**src/rtl/fcore_efi_dma_engine_if.sv**
```systemverilog
// rtl/fcore_efi_dma_engine_if.sv - stream bundle for EFI argument, result and writeback paths
// Writeback has no ready: the register file always accepts.
interface fcore_efi_dma_engine_if #(
   parameter int DATA_WIDTH = 32,
   parameter int DEST_WIDTH = 8
);
   logic [DATA_WIDTH-1:0] data;
   logic [DEST_WIDTH-1:0] dest;
   logic                  valid;
   logic                  ready;
   logic                  tlast;

   modport master    (output data, dest, valid, tlast, input ready);
   modport slave     (input data, dest, valid, tlast, output ready);
   modport writeback (output data, dest, valid);
endinterface

```
**src/rtl/fcore_efi_dma_engine.sv**
```systemverilog
// rtl/fcore_efi_dma_engine.sv - fCore EFI argument/result mover
// Streams argument registers to the EFI, then writes returned results into the channel window.
module fcore_efi_dma_engine #(
   parameter int DATAPATH_WIDTH      = 32,
   parameter int REG_ADDR_WIDTH      = 8,
   parameter int BASE_REG_ADDR_WIDTH = 4,
   parameter int CH_ADDRESS_WIDTH    = 8,
   parameter int MEM_READ_LATENCY    = 1,
   parameter int MAX_LENGTH          = 16,
   parameter int TIMEOUT_CYCLES      = 1024
) (
   input  logic                        clock,
   input  logic                        reset,
   input  logic                        send_arguments,
   input  logic [REG_ADDR_WIDTH-1:0]   arguments_base_address,
   input  logic [REG_ADDR_WIDTH-1:0]   return_base_address,
   input  logic [CH_ADDRESS_WIDTH-1:0] channel_address,
   input  logic [7:0]                  length,
   output logic                        busy,
   output logic                        done,
   output logic                        length_error,
   output logic                        timeout_error,
   output logic [1:0]                  mem_efi_enable,
   output logic [REG_ADDR_WIDTH-1:0]   mem_address,
   input  logic [DATAPATH_WIDTH-1:0]   mem_read_data,
   fcore_efi_dma_engine_if.master      efi_arguments,
   fcore_efi_dma_engine_if.slave       efi_results,
   fcore_efi_dma_engine_if.writeback   result_writeback
);
   localparam int DEPTH = MEM_READ_LATENCY + 1;
   localparam int CNT_W = $clog2(DEPTH + 2);
   localparam int PTR_W = $clog2(DEPTH);
   localparam int TMO_W = $clog2(TIMEOUT_CYCLES + 1);

   localparam logic [1:0] S_IDLE = 2'd0;
   localparam logic [1:0] S_SEND = 2'd1;
   localparam logic [1:0] S_WAIT = 2'd2;
   localparam logic [1:0] S_LAST = 2'd3;

   logic [1:0]                  state_q, state_d;
   logic [REG_ADDR_WIDTH-1:0]   args_base_q, args_base_d, ret_base_q, ret_base_d;
   logic [CH_ADDRESS_WIDTH-1:0] ch_q, ch_d;
   logic [7:0]                  len_q, len_d, rd_idx_q, rd_idx_d, tx_idx_q, tx_idx_d;
   logic [CNT_W-1:0]            out_cnt_q, out_cnt_d, fifo_cnt_q, fifo_cnt_d;
   logic [PTR_W-1:0]            wr_ptr_q, wr_ptr_d, rd_ptr_q, rd_ptr_d;
   logic [DATAPATH_WIDTH-1:0]   fifo_mem_q [DEPTH];
   logic [DATAPATH_WIDTH-1:0]   fifo_mem_d [DEPTH];
   logic [MEM_READ_LATENCY-1:0] pipe_q, pipe_d;
   logic [TMO_W-1:0]            tmo_q, tmo_d;
   logic                        done_q, done_d, len_err_q, len_err_d, tmo_err_q, tmo_err_d;
   logic                        wb_valid_q, wb_valid_d;
   logic [DATAPATH_WIDTH-1:0]   wb_data_q, wb_data_d;
   logic [REG_ADDR_WIDTH-1:0]   wb_dest_q, wb_dest_d;

   logic [REG_ADDR_WIDTH-1:0]   ch_off;
   logic [CNT_W-1:0]            slots_used;
   logic                        arg_fire, arg_last, res_fire, issue, capture;

   assign ch_off   = REG_ADDR_WIDTH'(ch_q) << BASE_REG_ADDR_WIDTH;
   assign arg_last = (tx_idx_q == len_q - 8'd1);
   assign arg_fire = efi_arguments.valid && efi_arguments.ready;
   assign res_fire = efi_results.valid && efi_results.ready;
   assign capture  = pipe_q[MEM_READ_LATENCY-1];
   // A slot freed by this cycle's pop is reusable now, which keeps beats back-to-back.
   assign slots_used = out_cnt_q + fifo_cnt_q - CNT_W'(arg_fire);
   assign issue      = (state_q == S_SEND) && (rd_idx_q < len_q) && (slots_used < CNT_W'(DEPTH));

   assign efi_arguments.valid = (state_q == S_SEND) && (fifo_cnt_q != '0);
   assign efi_arguments.data  = fifo_mem_q[rd_ptr_q];
   assign efi_arguments.dest  = (state_q == S_SEND) ? REG_ADDR_WIDTH'(tx_idx_q) : '0;
   assign efi_arguments.tlast = (state_q == S_SEND) && arg_last;
   assign efi_results.ready   = (state_q == S_WAIT);

   assign result_writeback.valid = wb_valid_q;
   assign result_writeback.data  = wb_data_q;
   assign result_writeback.dest  = wb_dest_q;

   assign busy           = (state_q != S_IDLE);
   assign done           = done_q;
   assign length_error   = len_err_q;
   assign timeout_error  = tmo_err_q;
   assign mem_efi_enable = (state_q == S_SEND) ? 2'd1 : (wb_valid_q ? 2'd3 : 2'd0);
   assign mem_address    = (state_q == S_SEND) ? args_base_q + REG_ADDR_WIDTH'(rd_idx_q) + ch_off : '0;

   always_comb begin
      state_d     = state_q;
      args_base_d = args_base_q;
      ret_base_d  = ret_base_q;
      ch_d        = ch_q;
      len_d       = len_q;
      tmo_d       = tmo_q;
      done_d      = 1'b0;
      len_err_d   = 1'b0;
      tmo_err_d   = 1'b0;
      wb_valid_d  = 1'b0;
      wb_data_d   = wb_data_q;
      wb_dest_d   = wb_dest_q;
      fifo_mem_d  = fifo_mem_q;

      pipe_d     = pipe_q << 1;
      pipe_d[0]  = issue;
      rd_idx_d   = rd_idx_q + 8'(issue);
      tx_idx_d   = tx_idx_q + 8'(arg_fire);
      out_cnt_d  = out_cnt_q + CNT_W'(issue) - CNT_W'(capture);
      fifo_cnt_d = fifo_cnt_q + CNT_W'(capture) - CNT_W'(arg_fire);
      wr_ptr_d   = wr_ptr_q;
      rd_ptr_d   = rd_ptr_q;
      if (capture) begin
         fifo_mem_d[wr_ptr_q] = mem_read_data;
         wr_ptr_d = (wr_ptr_q == PTR_W'(DEPTH - 1)) ? '0 : wr_ptr_q + 1'b1;
      end
      if (arg_fire) begin
         rd_ptr_d = (rd_ptr_q == PTR_W'(DEPTH - 1)) ? '0 : rd_ptr_q + 1'b1;
      end

      case (state_q)
         S_IDLE: begin
            if (send_arguments) begin
               args_base_d = arguments_base_address;
               ret_base_d  = return_base_address;
               ch_d        = channel_address;
               len_d       = length;
               rd_idx_d    = '0;
               tx_idx_d    = '0;
               out_cnt_d   = '0;
               fifo_cnt_d  = '0;
               wr_ptr_d    = '0;
               rd_ptr_d    = '0;
               pipe_d      = '0;
               if (length == 8'd0)                 done_d    = 1'b1;
               else if (length > 8'(MAX_LENGTH))   len_err_d = 1'b1;
               else                                state_d   = S_SEND;
            end
         end
         S_SEND: begin
            if (arg_fire && arg_last) begin
               state_d = S_WAIT;
               tmo_d   = '0;
            end
         end
         S_WAIT: begin
            if (res_fire) begin
               wb_valid_d = 1'b1;
               wb_data_d  = efi_results.data;
               wb_dest_d  = ret_base_q + efi_results.dest + ch_off;
               tmo_d      = '0;
               if (efi_results.tlast) state_d = S_LAST;
            end else if (tmo_q == TMO_W'(TIMEOUT_CYCLES - 1)) begin
               state_d   = S_IDLE;
               tmo_err_d = 1'b1;
            end else begin
               tmo_d = tmo_q + 1'b1;
            end
         end
         default: begin
            // Final writeback is on the bus this cycle; completion follows it.
            state_d = S_IDLE;
            done_d  = 1'b1;
         end
      endcase
   end

   always_ff @(posedge clock) begin
      if (reset) begin
         state_q     <= S_IDLE;
         args_base_q <= '0;
         ret_base_q  <= '0;
         ch_q        <= '0;
         len_q       <= '0;
         rd_idx_q    <= '0;
         tx_idx_q    <= '0;
         out_cnt_q   <= '0;
         fifo_cnt_q  <= '0;
         wr_ptr_q    <= '0;
         rd_ptr_q    <= '0;
         fifo_mem_q  <= '{default: '0};
         pipe_q      <= '0;
         tmo_q       <= '0;
         done_q      <= 1'b0;
         len_err_q   <= 1'b0;
         tmo_err_q   <= 1'b0;
         wb_valid_q  <= 1'b0;
         wb_data_q   <= '0;
         wb_dest_q   <= '0;
      end else begin
         state_q     <= state_d;
         args_base_q <= args_base_d;
         ret_base_q  <= ret_base_d;
         ch_q        <= ch_d;
         len_q       <= len_d;
         rd_idx_q    <= rd_idx_d;
         tx_idx_q    <= tx_idx_d;
         out_cnt_q   <= out_cnt_d;
         fifo_cnt_q  <= fifo_cnt_d;
         wr_ptr_q    <= wr_ptr_d;
         rd_ptr_q    <= rd_ptr_d;
         fifo_mem_q  <= fifo_mem_d;
         pipe_q      <= pipe_d;
         tmo_q       <= tmo_d;
         done_q      <= done_d;
         len_err_q   <= len_err_d;
         tmo_err_q   <= tmo_err_d;
         wb_valid_q  <= wb_valid_d;
         wb_data_q   <= wb_data_d;
         wb_dest_q   <= wb_dest_d;
      end
   end
endmodule

```
**src/flat_wrapper.sv**
```systemverilog
// flat-port wrapper written by rule: the top's interface ports become plain ports
module fcore_efi_dma_engine_flat 
#(
   parameter int DATAPATH_WIDTH      = 32,
   parameter int REG_ADDR_WIDTH      = 8,
   parameter int BASE_REG_ADDR_WIDTH = 4,
   parameter int CH_ADDRESS_WIDTH    = 8,
   parameter int MEM_READ_LATENCY    = 1,
   parameter int MAX_LENGTH          = 16,
   parameter int TIMEOUT_CYCLES      = 1024
)
  (clock, reset, send_arguments, arguments_base_address, return_base_address, channel_address, length, busy, done, length_error, timeout_error, mem_efi_enable, mem_address, mem_read_data, efi_arguments_data, efi_arguments_dest, efi_arguments_valid, efi_arguments_tlast, efi_arguments_ready, efi_results_data, efi_results_dest, efi_results_valid, efi_results_tlast, efi_results_ready, result_writeback_data, result_writeback_dest, result_writeback_valid);
  fcore_efi_dma_engine_if #(.DATA_WIDTH(32), .DEST_WIDTH(8)) efi_arguments_i ();
  fcore_efi_dma_engine_if #(.DATA_WIDTH(32), .DEST_WIDTH(8)) efi_results_i ();
  fcore_efi_dma_engine_if #(.DATA_WIDTH(32), .DEST_WIDTH(8)) result_writeback_i ();
  input  logic clock;
  input  logic reset;
  input  logic send_arguments;
  input  logic [REG_ADDR_WIDTH-1:0] arguments_base_address;
  input  logic [REG_ADDR_WIDTH-1:0] return_base_address;
  input  logic [CH_ADDRESS_WIDTH-1:0] channel_address;
  input  logic [7:0] length;
  output logic busy;
  output logic done;
  output logic length_error;
  output logic timeout_error;
  output logic [1:0] mem_efi_enable;
  output logic [REG_ADDR_WIDTH-1:0] mem_address;
  input  logic [DATAPATH_WIDTH-1:0] mem_read_data;
  output wire logic [$bits(efi_arguments_i.data)-1:0] efi_arguments_data;
  output wire logic [$bits(efi_arguments_i.dest)-1:0] efi_arguments_dest;
  output wire logic [$bits(efi_arguments_i.valid)-1:0] efi_arguments_valid;
  output wire logic [$bits(efi_arguments_i.tlast)-1:0] efi_arguments_tlast;
  input wire logic [$bits(efi_arguments_i.ready)-1:0] efi_arguments_ready;
  input wire logic [$bits(efi_results_i.data)-1:0] efi_results_data;
  input wire logic [$bits(efi_results_i.dest)-1:0] efi_results_dest;
  input wire logic [$bits(efi_results_i.valid)-1:0] efi_results_valid;
  input wire logic [$bits(efi_results_i.tlast)-1:0] efi_results_tlast;
  output wire logic [$bits(efi_results_i.ready)-1:0] efi_results_ready;
  output wire logic [$bits(result_writeback_i.data)-1:0] result_writeback_data;
  output wire logic [$bits(result_writeback_i.dest)-1:0] result_writeback_dest;
  output wire logic [$bits(result_writeback_i.valid)-1:0] result_writeback_valid;
  assign efi_arguments_data = efi_arguments_i.data;
  assign efi_arguments_dest = efi_arguments_i.dest;
  assign efi_arguments_valid = efi_arguments_i.valid;
  assign efi_arguments_tlast = efi_arguments_i.tlast;
  assign efi_arguments_i.ready = efi_arguments_ready;
  assign efi_results_i.data = efi_results_data;
  assign efi_results_i.dest = efi_results_dest;
  assign efi_results_i.valid = efi_results_valid;
  assign efi_results_i.tlast = efi_results_tlast;
  assign efi_results_ready = efi_results_i.ready;
  assign result_writeback_data = result_writeback_i.data;
  assign result_writeback_dest = result_writeback_i.dest;
  assign result_writeback_valid = result_writeback_i.valid;
  fcore_efi_dma_engine #(.DATAPATH_WIDTH(DATAPATH_WIDTH), .REG_ADDR_WIDTH(REG_ADDR_WIDTH), .BASE_REG_ADDR_WIDTH(BASE_REG_ADDR_WIDTH), .CH_ADDRESS_WIDTH(CH_ADDRESS_WIDTH), .MEM_READ_LATENCY(MEM_READ_LATENCY), .MAX_LENGTH(MAX_LENGTH), .TIMEOUT_CYCLES(TIMEOUT_CYCLES)) u_core (.clock(clock), .reset(reset), .send_arguments(send_arguments), .arguments_base_address(arguments_base_address), .return_base_address(return_base_address), .channel_address(channel_address), .length(length), .busy(busy), .done(done), .length_error(length_error), .timeout_error(timeout_error), .mem_efi_enable(mem_efi_enable), .mem_address(mem_address), .mem_read_data(mem_read_data), .efi_arguments(efi_arguments_i), .efi_results(efi_results_i), .result_writeback(result_writeback_i));
endmodule
```
**config.mk**
```make
export PLATFORM = asap7
export DESIGN_NAME = fcore_efi_dma_engine_flat
export DESIGN_NICKNAME = d
export VERILOG_FILES = /design/src/rtl/fcore_efi_dma_engine_if.sv /design/src/rtl/fcore_efi_dma_engine.sv /design/src/flat_wrapper.sv
export SDC_FILE = /design/constraint.sdc
export NUM_CORES = 1
export LEC_CHECK = 0
export ABC_AREA = 1
export ABC_CLOCK_PERIOD_IN_PS = 390
export BUFFER_PORTS_ARGS = -buffer_cell BUFx2_ASAP7_75t_R
export CORE_AREA = 0.5 0.5 16 16.2
export CORNER = BC
export DETAILED_ROUTE_END_ITERATION = 12
export DIE_AREA = 0 0 16.5 16.7
export GPL_ROUTABILITY_DRIVEN = 0
export PLACE_DENSITY = 0.86
export SYNTH_ARGS = -nofsm -noshare
export SYNTH_HDL_FRONTEND = slang
export SYNTH_SLANG_ARGS = --single-unit
```
**constraint.sdc**
```tcl
# times in ps, capacitances in fF
create_clock -name clock -period 390 [get_ports clock]
set_input_delay 78 -clock clock [delete_from_list [all_inputs] [get_ports clock]]
set_output_delay 78 -clock clock [all_outputs]
set_load 5 [all_outputs]
```
# Word level (Yosys, flattened, before mapping)
# Cells that the tools add are included.
# classes
n_addsub	16
order_cmp	6
n_eq_ne	11
mux	46
bitwise_logic	5
reduce_logical	21
# op_table
operator	n
32-bit two-way mux	4
64-bit bitwise mux	1
8-bit two-way mux	6
11-bit two-way mux	3
8-bit adder	4
32-bit demux with 1-bit select	1
2-bit two-way mux	13
11-bit case mux with 2 select lines	1
8-bit by 1-bit adder with 8-bit output	2
1-bit two-way mux	15
11-bit by 1-bit adder with 11-bit output (second input constant)	1
11-bit by 10-bit == test with 1-bit output (second input constant)	1
3-bit inequality test (second input constant)	3
8-bit == test	1
8-bit by 5-bit > comparator with 1-bit output (second input constant)	1
1-bit logical AND	8
8-bit logical NOT	1
8-bit < comparator	1
2-bit inequality test (second input constant)	4
8-bit by 1-bit subtractor with 8-bit output (second input constant)	1
2-bit case mux with 3 select lines	1
6-bit AND reduction	1
2-bit nonzero test	3
2-bit by 1-bit subtractor with 2-bit output	3
17 further kinds	25
# word_totals
regBits	172
input_bits	110
wordCells	126

# Longest topological paths before layout
# Gate-level depths: netlist of run 1.
# depth
ltp_word	10
mapped_depth	13

# Worst setup path after synthesis of run 1
# No wires, ideal clock.
# synth_timing
path_kind	register -> output
from	reg u_core.rd_idx_q[1]
to	out mem_address[7]
arrival_time_ps	293.6
t_required_ps	312.0
setup_slack_ps	18.4
path_stages_with_launch	14
path_buffers	1
cell_sequence	DFFHQNx1 BUFx2 XOR2x2 AND2x2 INVx1 MAJx2 OA21x2 FAx1 FAx1 FAx1 XOR2x2 XOR2x2 AOI21x1 OA21x2
# synth_between
elab_chain_cells	3
# synth_rtl
item	line	rtl
start, declared	fcore_efi_dma_engine.sv:43	logic [7:0] len_q, len_d, rd_idx_q, rd_idx_d, tx_idx_q, tx_idx_d;
start signal, assigned	fcore_efi_dma_engine.sv:191	rd_idx_q <= rd_idx_d;
8-bit adder (2 in series)	fcore_efi_dma_engine.sv:83	assign mem_address = (state_q == S_SEND) ? args_base_q + REG_ADDR_WIDTH'(rd_idx_q) + ch_off : '0;
8-bit two-way mux	fcore_efi_dma_engine.sv:83	
end, declared	flat_wrapper.sv:28	output logic [REG_ADDR_WIDTH-1:0] mem_address;
# Every way passes these cells.

# Final worst setup path of run 1
# layout_timing
from	reg u_core.args_base_q[1]
to	out mem_address[7]
# layout_between
elab_chain_cells	3
# layout_rtl
item	line	rtl
start, declared	fcore_efi_dma_engine.sv:41	logic [REG_ADDR_WIDTH-1:0] args_base_q, args_base_d, ret_base_q, ret_base_d;
start signal, assigned	fcore_efi_dma_engine.sv:187	args_base_q <= args_base_d;
8-bit adder (2 in series)	fcore_efi_dma_engine.sv:83	
8-bit two-way mux	fcore_efi_dma_engine.sv:83	
# Every way passes these cells.

==> metrics.cfg, run 1 <==
[run_status]
status = finished with violations
violations = negative setup slack

[sta]
hold_slack_ps = 24.2
period_needed_ps = 432
max_freq_ghz = 2.31
rsz0062_at_grt = true
setup-violations-final = 1
final.setup.tns_ps = -42.4
tightest_slew_ps = 265
timing.final.max_slew_violations = 0
hold_viol_final = 0
slew_headroom = 0.172
min_period_over_period = 1.11
fin_skew_ps = 4.93
worst_slack_ps = -42.4

[routing]
drt-m2-wl_um = 859
vias = 8756
first_pass_iters = 4
m4WireLength_um = 226
routed_via_density = 6.59
drt_iter0_markers = 162
m3_length_mm = 1.11
drcViolationCount = 0
wl_mm = 2.28
wire_per_inst_um = 1.72
antenna_left = 0

[worst_setup_path]
r2r-end = u_core.result_writeback.dest[7]
timing_worst_setup_path_type = register to output port
r2r_start = u_core.ret_base_q[0]
start_kind = register
arrival_ps = 354
r2r_cells = 13
worst_setup_path_end_kind = output port
timing.reg2reg.setup_slack_ps = 79
cp_data_required_time_ps = 312
worstPathMaxFanout = 2

[grt]
grt_use_total = 0.103
first_global_vias = 8547
grt-ovfl-total = 0
grt_pass1_wl_mm = 3.76
grt_max_degree = 106

[placement]
placed_cells = 1293
portBuffers = 203
place_ws_ps = 12.8
dp_hpwl_mm = 1.67

[yosys]
synth_cell_types = 32
synth_top_area_frac = 0.389
synth_seq_cells = 172
yosysWarnings = 1
synth_top_area_cell = DFFHQNx1
synth.area.top_cells = DFFHQNx1 (39%), NAND2x1 (9.0%), OA21x2 (8.9%)
syn-num-nets = 1151
ys_seq_area_frac = 0.389
async_reset_ff_frac = 0
syn_area_um2 = 129
synth-main-ff-cell = DFFHQNx1
avgSynthCellArea_um2 = 0.126
syn_inst = 1026

[final_layout]
synthToLayoutAreaGrowth_pct = 16.5
drive_above_1_share = 0.416
num_antenna_cells = 0
mostFrequentLayoutCells = BUFx2 (201), INVx1 (189), DFFHQNx1 (171)
layout.nets = 1324
final_cells = 1328
final_common_cell = BUFx2

[power]
power-per-cell-area_nw_per_um2 = 9520
cellLeakagePower_nw = 101
ir_worst_vdd_mv = 3.76
finalPower_mw = 1.43

[die]
core_region_area_um2 = 242
die_w_um = 16.5
die_h_um = 16.7
start_util = 0.533
die_area_um2 = 276
io_pins = 208
fp-row-count = 58

[clocking]
path_clk_slew_ps = 17
cts_tree = built
cts_root_buf = BUFx4
cts_hold_buf = 0
cts-buffers-inserted = 17
htree_levels = 4
cts_buffer_depth = 2
insertion_delay_ps = 64
cts_sinks = 172

[worst_hold_path]
min-delay-start = return_base_address[2]
min_path_type = input port to register
hold_end = u_core.ret_base_q[2]
whs_path_depth = 2

[job]
timing.max_cap.violations = 0

-- flip-flops by register name, indices dropped and copies added, names as in the netlist --
register,cells
u_core.result_writeback.valid,1
u_core.ch_q,4
u_core.capture,1
u_core.args_base_q,8
u_core.result_writeback.dest,8
u_core.timeout_error,1
u_core.tmo_q,11
u_core.wr_ptr_q,1
u_core.rd_idx_q,8
u_core.state_q,2
u_core.length_error,1
u_core.fifo_cnt_q,2
u_core.fifo_mem_q,64
u_core.out_cnt_q,2
u_core.done,1
u_core.ret_base_q,8
u_core.len_q,8
u_core.result_writeback.data,32
u_core.tx_idx_q,8
u_core.rd_ptr_q,1
-- critical path: stages (launching register included) --
cell	delay [ps]
DFFHQNx1	42
XOR2x2	29
AND2x4	15
INVx3	4
MAJx2	17
OA21x2	19
FAx1	24
FAx1	23
FAx1	23
XOR2x2	29
XOR2x2	26
AOI21x1	7
OA21x2	17
BUFx6f	14
-- synth_stat cells (15+ instances only) --
cell type    n
AND3x1      22
FAx1        15
OAI21x1     27
AOI21x1     31
BUFx2       59
DFFHQNx1   172
XOR2x2      23
NAND2x1    132
AND2x2      17
OA211x2     65
INVx1      193
OA21x2     112
AO22x1      28
AO21x1      17
NOR2x1      53
-- cells by family (layout without fill, tap and decap cells) --
kind of cell | Yosys count | in the layout | synth area share
AOI/OAI and AO/OA | 281 | 281 | 0.241
xor gates and xnor gates | 37 | 37 | 0.0466
adders and majority gates | 19 | 19 | 0.0278
buffers and inverters | 261 | 447 | 0.107
DFF | 172 | 172 | 0.389
and+or+nand+nor | 256 | 256 | 0.189
-- where the power goes --
part	leakage [nW]	internal, mW	switching, mW
Clock	4.81	0.285	0.314
Combinational	68.0	0.0698	0.0740
Sequential	28.3	0.676	0.0104
Total	101	1.03	0.398
-- worst max-delay path by stage --
stage | slack (ps) | from | end
after floorplan | 18 | u_core.rd_idx_q[1] | mem_address[7]
after global placement | 17 | u_core.args_base_q[1] | mem_address[7]
after detailed placement | 13 | u_core.args_base_q[1] | mem_address[7]
after CTS | -43 | u_core.args_base_q[1] | mem_address[7]
after global routing | -55 | u_core.args_base_q[1] | mem_address[7]
final | -42 | u_core.args_base_q[1] | mem_address[7]
-- area by class of cell --
class	count	area (um2)
Tap cell	116	3.38
Multi-Input combinational cell	593	65.2
Inverter	196	8.75
Fill cell	1235	91.7
Timing Repair Buffer	219	16.5
Clock inverter	14	2.74
Clock buffer	18	3.48
Sequential cell	172	50.2
-- metal layers --
metal  vias to the layer above  global-route usage  part of all wire
M1                        3562                   -                 -
M2                        4586               0.240              0.38
M3                         487               0.204              0.49
M4                         121              0.0277             0.099
M5                           0              0.0322             0.037
M6                           0                   0                 0
M7                           -                   0                 0
-- per-stage QoR --
| stage | area, um2 | utilization |
|---|---|---|
| after floorplan | 129 | - |
| after global placement | 143 | 0.593 |
| after detailed placement | 143 | 0.593 |
| after CTS | 150 | 0.620 |
| after global routing | 150 | 0.621 |
| final | 150 | 0.621 |
-- repair_timing --
action	CTS	global route
setup buffers	1	2
resized for setup	6	3
endpoints found under the setup margin	2	2
pin swaps	7	2
Power figures use the tool's default switching activity.
==> run 2, diff against run 1 <==
--- a/config.mk
+++ b/config.mk
@@ -14,6 +14,7 @@
 export DIE_AREA = 0 0 16.5 16.7
 export GPL_ROUTABILITY_DRIVEN = 0
 export PLACE_DENSITY = 0.86
+export SETUP_SLACK_MARGIN = 5.0
 export SYNTH_ARGS = -nofsm -noshare
 export SYNTH_HDL_FRONTEND = slang
 export SYNTH_SLANG_ARGS = --single-unit
==> run 2 against run 1 <==
Net effect: the run still ends with negative setup slack unresolved; register-to-register slack about the same; wire length grew 0.31%; maximum frequency is essentially flat; largest power group unchanged.
==> metrics.cfg, run 2 (synthesis gave the netlist of run 1 again) <==
[die]
die_w_um = 16.5  ; unchanged
fp-row-count = 58  ; unchanged
die_h_um = 16.7  ; unchanged
die_area_um2 = 276  ; unchanged
io_pins = 208  ; unchanged
core_region_area_um2 = 242  ; unchanged
start_util = 0.533  ; unchanged

[final_layout]
final_cells = 1328  ; unchanged
mostFrequentLayoutCells = BUFx2 (201), INVx1 (187), DFFHQNx1 (170)
largest_reg_flops = 64  ; unchanged
synthToLayoutAreaGrowth_pct = 16.5  ; about the same
final_common_cell = BUFx2
regMostFlops = u_core.fifo_mem_q
num_antenna_cells = 0  ; unchanged
drive_above_1_share = 0.418  ; +0.00248
layout.nets = 1324  ; unchanged

[worst_setup_path]
start_kind = register
cp_slowest_stage_delay_ps = 42  ; about the same
path_cells = XOR2x2 -> AND2x4 -> INVx2 -> MAJx2 -> OA21x2 -> FAx1 -> FAx1 -> FAx1 -> XOR2x2 -> XOR2x2 -> AOI21x1 -> OA21x2 -> BUFx6f
timing_worst_setup_path_type = register to output port
timing.reg2reg.setup_slack_ps = 79  ; about the same
r2r_cells = 13  ; unchanged
worstPathMaxFanout = 2  ; unchanged
cp_data_required_time_ps = 312  ; about the same
worst_setup_path_end_kind = output port
arrival_ps = 354  ; about the same
cp_slowest_cell = DFFHQNx1
r2r-end = u_core.result_writeback.dest[7]
r2r_start = u_core.ret_base_q[0]

[sta]
rsz0062_at_grt = true
max_freq_ghz = 2.31  ; about the same
min_period_over_period = 1.11  ; about the same
timing.final.max_slew_violations = 0  ; unchanged
fin_skew_ps = 5.12  ; +0.196 ps
worst_slack_ps = -42.4  ; -0.0239 ps
slew_headroom = 0.208  ; +0.0356
tightest_slew_ps = 253  ; -11.4 ps
final.setup.tns_ps = -42.4  ; -0.0239 ps
period_needed_ps = 432  ; +0.0239 ps
setup-violations-final = 1  ; unchanged
hold_slack_ps = 23.6  ; -0.683 ps
hold_viol_final = 0  ; unchanged

[routing]
drt_iter0_markers = 183  ; +13%
m4WireLength_um = 221  ; -2.2%
drcViolationCount = 0  ; unchanged
antenna_left = 0  ; unchanged
m3_length_mm = 1.12  ; +0.81%
wl_mm = 2.29  ; +0.31%
drt-m2-wl_um = 863  ; +0.47%
vias = 8729  ; -0.31%
routed_via_density = 6.57  ; -0.31%
first_pass_iters = 4  ; unchanged
wire_per_inst_um = 1.73  ; +0.31%

[power]
p_seq_frac = 0.480  ; about the same
power-per-cell-area_nw_per_um2 = 9520  ; about the same
power.share.clock = 0.419  ; about the same
p_int_mw = 1.03  ; about the same
cellLeakagePower_nw = 101  ; about the same
ir_worst_vdd_mv = 3.76  ; about the same
p_switching_uw = 399  ; +0.28%
switching_share = 0.279  ; +0.000532
combPwrFrac = 0.101  ; about the same

[worst_hold_path]
whs_path_depth = 2  ; unchanged
hold_end = u_core.ret_base_q[5]
min_path_type = input port to register
min-delay-start = return_base_address[5]

[clocking]
cts-buffers-inserted = 17  ; unchanged
htree_levels = 4  ; unchanged
cts_buffer_depth = 2  ; unchanged
cts_root_buf = BUFx4
cts_tree = built
cts_sinks = 172  ; unchanged
path_clk_slew_ps = 16  ; about the same
insertion_delay_ps = 64  ; about the same
cts_hold_buf = 0  ; unchanged

[grt]
first_global_vias = 8528  ; -0.22%
grt_max_degree = 106  ; unchanged
grt_use_total = 0.103  ; about the same
grt_pass1_wl_mm = 3.76  ; about the same
grt-ovfl-total = 0  ; unchanged

[placement]
portBuffers = 203  ; unchanged
dp_hpwl_mm = 1.67  ; unchanged
placed_cells = 1293  ; unchanged

[run_status]
status = finished with violations
violations = negative setup slack

[job]
timing.max_cap.violations = 0  ; unchanged

==> run 2: power by group through the flow <==
| stage | Clock, mW | Sequential [mW] | Combinational (mW) |
|---|---|---|---|
| 5_1_grt | 0.625 | 0.687 | 0.151 |
| 6_report | 0.600 | 0.687 | 0.144 |
| 3_5_place_dp | 0 | 0.710 | 0.143 |
| 4_1_cts | 0.605 | 0.687 | 0.144 |
| 2_1_floorplan | 0 | 0.706 | 0.112 |
| 3_3_place_gp | 0 | 0.709 | 0.142 |
==> run 2: worst max path at each step <==
stage | startpoint | to | slack (ps)
after global routing | u_core.args_base_q[1] | mem_address[7] | -55
after global placement | u_core.args_base_q[1] | mem_address[7] | 17
final | u_core.args_base_q[1] | mem_address[7] | -42
after detailed placement | u_core.args_base_q[1] | mem_address[7] | 13
after floorplan | u_core.rd_idx_q[1] | mem_address[7] | 18
after CTS | u_core.args_base_q[1] | mem_address[7] | -43
==> run 2: metrics by stage <==
stage	util	power (mW)	cell area, um2	worst slack (ps)
3_3_place_gp	0.593	0.851	143	16.5
6_report	0.621	1.43	150	-42.4
5_1_grt	0.621	1.46	150	-54.7
3_5_place_dp	0.593	0.853	143	12.8
4_1_cts	0.620	1.44	150	-42.6
2_1_floorplan	-	0.818	129	18.4
==> run 2: layout make-up <==
class | instances | area [um2]
fill | 1237 | 91.7
multi-input combinational | 593 | 65.2
sequential | 172 | 50.2
timing repair buffer | 219 | 16.5
inverter | 196 | 8.76
clock buffer | 18 | 3.48
tap | 116 | 3.38
clock inverter | 14 | 2.74
==> run 2: critical path: cells and delay by family (launching register included) <==
kind                       cells  cell delay [ps]
AOI/OAI and AO/OA              3               43
xor gates and xnor gates       3               85
buffers and inverters          2               19
and+or+nand+nor                1               14
DFF                            1               42
adders and majority gates      4               86
==> run 2: what timing repair did <==
item                                    in CTS  in global routing
setup buffers                                2                  1
gates resized for setup                      7                  4
endpoints found under the setup margin       2                  3
pin swaps                                    7                  1
==> run 2: per-layer routing <==
metal / global-route usage / vias to the layer above / part of all wire
M7: 0 / - / 0
M6: 0 / 0 / 0
M5: 0.0322 / 0 / 0.036
M4: 0.0277 / 121 / 0.096
M3: 0.205 / 457 / 0.49
M2: 0.240 / 4589 / 0.38
M1: - / 3562 / -
==> run 3, diff against run 2 <==
--- a/config.mk
+++ b/config.mk
@@ -13,7 +13,7 @@
 export DETAILED_ROUTE_END_ITERATION = 12
 export DIE_AREA = 0 0 16.5 16.7
 export GPL_ROUTABILITY_DRIVEN = 0
-export PLACE_DENSITY = 0.86
+export PLACE_DENSITY = 0.88
 export SETUP_SLACK_MARGIN = 5.0
 export SYNTH_ARGS = -nofsm -noshare
 export SYNTH_HDL_FRONTEND = slang
==> run 3 against run 2 <==
Net effect: the run still ends with negative setup slack unresolved; non-clock buffer count shrank 3; first-iteration DRC count up 3.3%; critical endpoint unchanged; wire length shrank 1.3%; clock skew rose by 0.10 ps; sequential share of layout area increased by 0.12 points; combinational power about the same; sequential power about the same; largest cell class unchanged; critical path depth stayed put; final cell count fell by 0.30%; via count grew 1.9%.
==> metrics.cfg, run 3 (synthesis gave the netlist of run 1 again) <==
[run_status]
status = finished with violations
violations = negative setup slack

[final_layout]
utilization = 0.619  ; -0.00241
multi_input_area_um2 = 65.1  ; about the same
regMostFlops = u_core.fifo_mem_q
largest_reg_flops = 64  ; unchanged
final_area_um2 = 150  ; -0.39%
mostFrequentLayoutCells = BUFx2 (201), INVx1 (189), DFFHQNx1 (171)
num_antenna_cells = 0  ; unchanged
regArea_um2 = 50.2  ; about the same
drive_above_1_share = 0.414  ; -0.00441
nFillCells = 1208  ; -2.3%
layout.nets = 1321  ; -0.23%
final_common_cell = BUFx2
synthToLayoutAreaGrowth_pct = 16.1

[worst_setup_path]
path_cells = XOR2x2 -> AND2x2 -> INVx2 -> MAJx2 -> OA21x2 -> FAx1 -> FAx1 -> FAx1 -> XOR2x2 -> XOR2x2 -> AOI21x1 -> OA21x2 -> BUFx6f
worst_setup_path_end_kind = output port
worstPathMaxFanout = 2  ; unchanged
start_kind = register
critical-path-top-delay-family = adder cells
cp_slowest_cell = DFFHQNx1
timing_worst_setup_path_type = register to output port
cp_slowest_stage_delay_ps = 41  ; about the same
cp_data_required_time_ps = 312  ; about the same
arrival_ps = 355  ; about the same
path_buf_inv = 2  ; unchanged

[clocking]
cts_buffer_depth = 2  ; unchanged
cts-buffers-inserted = 17  ; unchanged
path_clk_slew_ps = 16  ; about the same
htree_levels = 4  ; unchanged
cts_hold_buf = 0  ; unchanged
cts_tree = built
insertion_delay_ps = 64  ; about the same
cts_sinks = 172  ; unchanged
cts_root_buf = BUFx4

[placement]
dpl_cell_area_um2 = 143  ; about the same
place_ws_ps = 11.2  ; -1.66 ps
dp_hpwl_mm = 1.63  ; -2.3%
portBuffers = 203  ; unchanged

[die]
core_region_area_um2 = 242  ; unchanged
io_pins = 208  ; unchanged
start_util = 0.533  ; unchanged
die_area_um2 = 276  ; unchanged
die_w_um = 16.5  ; unchanged
fp-row-count = 58  ; unchanged
die_h_um = 16.7  ; unchanged

[sta]
max_freq_ghz = 2.31  ; -0.15%
timing.final.max_slew_violations = 0  ; unchanged
slew_headroom = 0.204  ; -0.00367
setup-violations-final = 1  ; unchanged
hold_viol_final = 0  ; unchanged
rsz0062_at_grt = true
min_period_over_period = 1.11  ; +0.00166
tightest_slew_ps = 255  ; +1.17 ps
period_needed_ps = 433  ; +0.648 ps
worst_slack_ps = -43.0  ; -0.648 ps
final.setup.tns_ps = -43.0  ; -0.648 ps
fin_skew_ps = 5.23  ; +0.102 ps

[routing]
routed_via_density = 6.72  ; +2.2%
antenna_left = 0  ; unchanged
wl_mm = 2.26  ; -1.3%
vias = 8891  ; +1.9%
first_pass_iters = 4  ; unchanged
drcViolationCount = 0  ; unchanged
wire_per_inst_um = 1.71  ; -0.97%
drt_iter0_markers = 189  ; +3.3%

[grt]
grt_use_total = 0.0999  ; -0.00290
first_global_vias = 8176  ; -4.1%
grt_max_degree = 106  ; unchanged
grt_pass1_wl_mm = 3.65  ; -2.8%
grt-ovfl-total = 0  ; unchanged

[job]
timing.max_cap.violations = 0  ; unchanged

[power]
power-per-cell-area_nw_per_um2 = 9700  ; +1.8%
ir_worst_vdd_mv = 4.33  ; +15%
cellLeakagePower_nw = 101  ; -0.33%

[worst_hold_path]
min_path_type = input port to register

==> run 3: cell types whose count changed in the layout (fill, tap and decap cells not counted), moves of 2 or more <==
cell          delta
INVx5            -4
INVx2            -2
CKINVDCx6p67     -2
INVx8            -2
INVx1            +2
BUFx3            -3
CKINVDCx10       -2
BUFx12           +4
INVx6            +3
==> run 3: path summary, 6_finish.rpt <==
check / from / to / slack [ps] / depth (start not counted)
worst max-delay path: u_core.args_base_q[1] / mem_address[7] / -43 / 13
worst min-delay path: return_base_address[6] / u_core.ret_base_q[6] / 24 / 2
worst max register to register: u_core.ret_base_q[0] / u_core.result_writeback.dest[7] / 74 / 13
worst min register to register: u_core.result_writeback.dest[5] / u_core.result_writeback.dest[5] / 36 / 1
==> run 3: routing by layer <==
layer / wire, um / part of all wire / GRT usage / vias to the layer above
M1: - / - / - / 3556
M2: 855 / 0.38 / 0.239 / 4722
M3: 1100 / 0.48 / 0.196 / 491
M4: 237 / 0.10 / 0.0310 / 122
M5: 72 / 0.032 / 0.0255 / 0
M6: 0 / 0 / 0 / 0
M7: 0 / 0 / 0 / -
==> run 3: through the flow <==
stage                     power [mW]  hold WS, ps  cells
after floorplan                0.818         35.1   1026
after global placement         0.851         35.9   1292
after detailed placement       0.853         36.1   1292
after CTS                       1.46         23.9   1324
after global routing            1.48         20.7   1324
final                           1.45         24.1   1324
==> run 3: layout make-up <==
cell class,count,area share
inverter,196,0.0584
clock inverter,10,0.0114
tap,116,0.0226
timing repair buffer,216,0.108
sequential,172,0.335
multi-input combinational,593,0.435
clock buffer,21,0.0287
==> run 3: power breakdown <==
| part | total [mW] | internal [mW] | switching, mW | leakage (nW) |
|---|---|---|---|---|
| logic | 0.144 | 0.0696 | 0.0743 | 67.4 |
| registers | 0.687 | 0.677 | 0.0105 | 28.3 |
| clock network | 0.619 | 0.333 | 0.287 | 5.05 |
==> run 3: repair_timing <==
action / 4_1_cts / 5_1_grt
pin swaps: 7 / 0
setup buffers: 1 / 0
gates resized for setup: 7 / 0
gates cloned: 0 / 0
setup endpoints to repair: 2 / 2
==> run 3: worst reg2reg max path, delay by kind of cell (launching register included) <==
| family | cells | stage delay [ps] |
|---|---|---|
| adders and majority gates | 5 | 114 |
| xor gates and xnor gates | 3 | 78 |
| and+or+nand+nor | 2 | 41 |
| DFF | 1 | 37 |
| buffers and inverters | 2 | 24 |
| AOI/OAI and AO/OA | 1 | 15 |
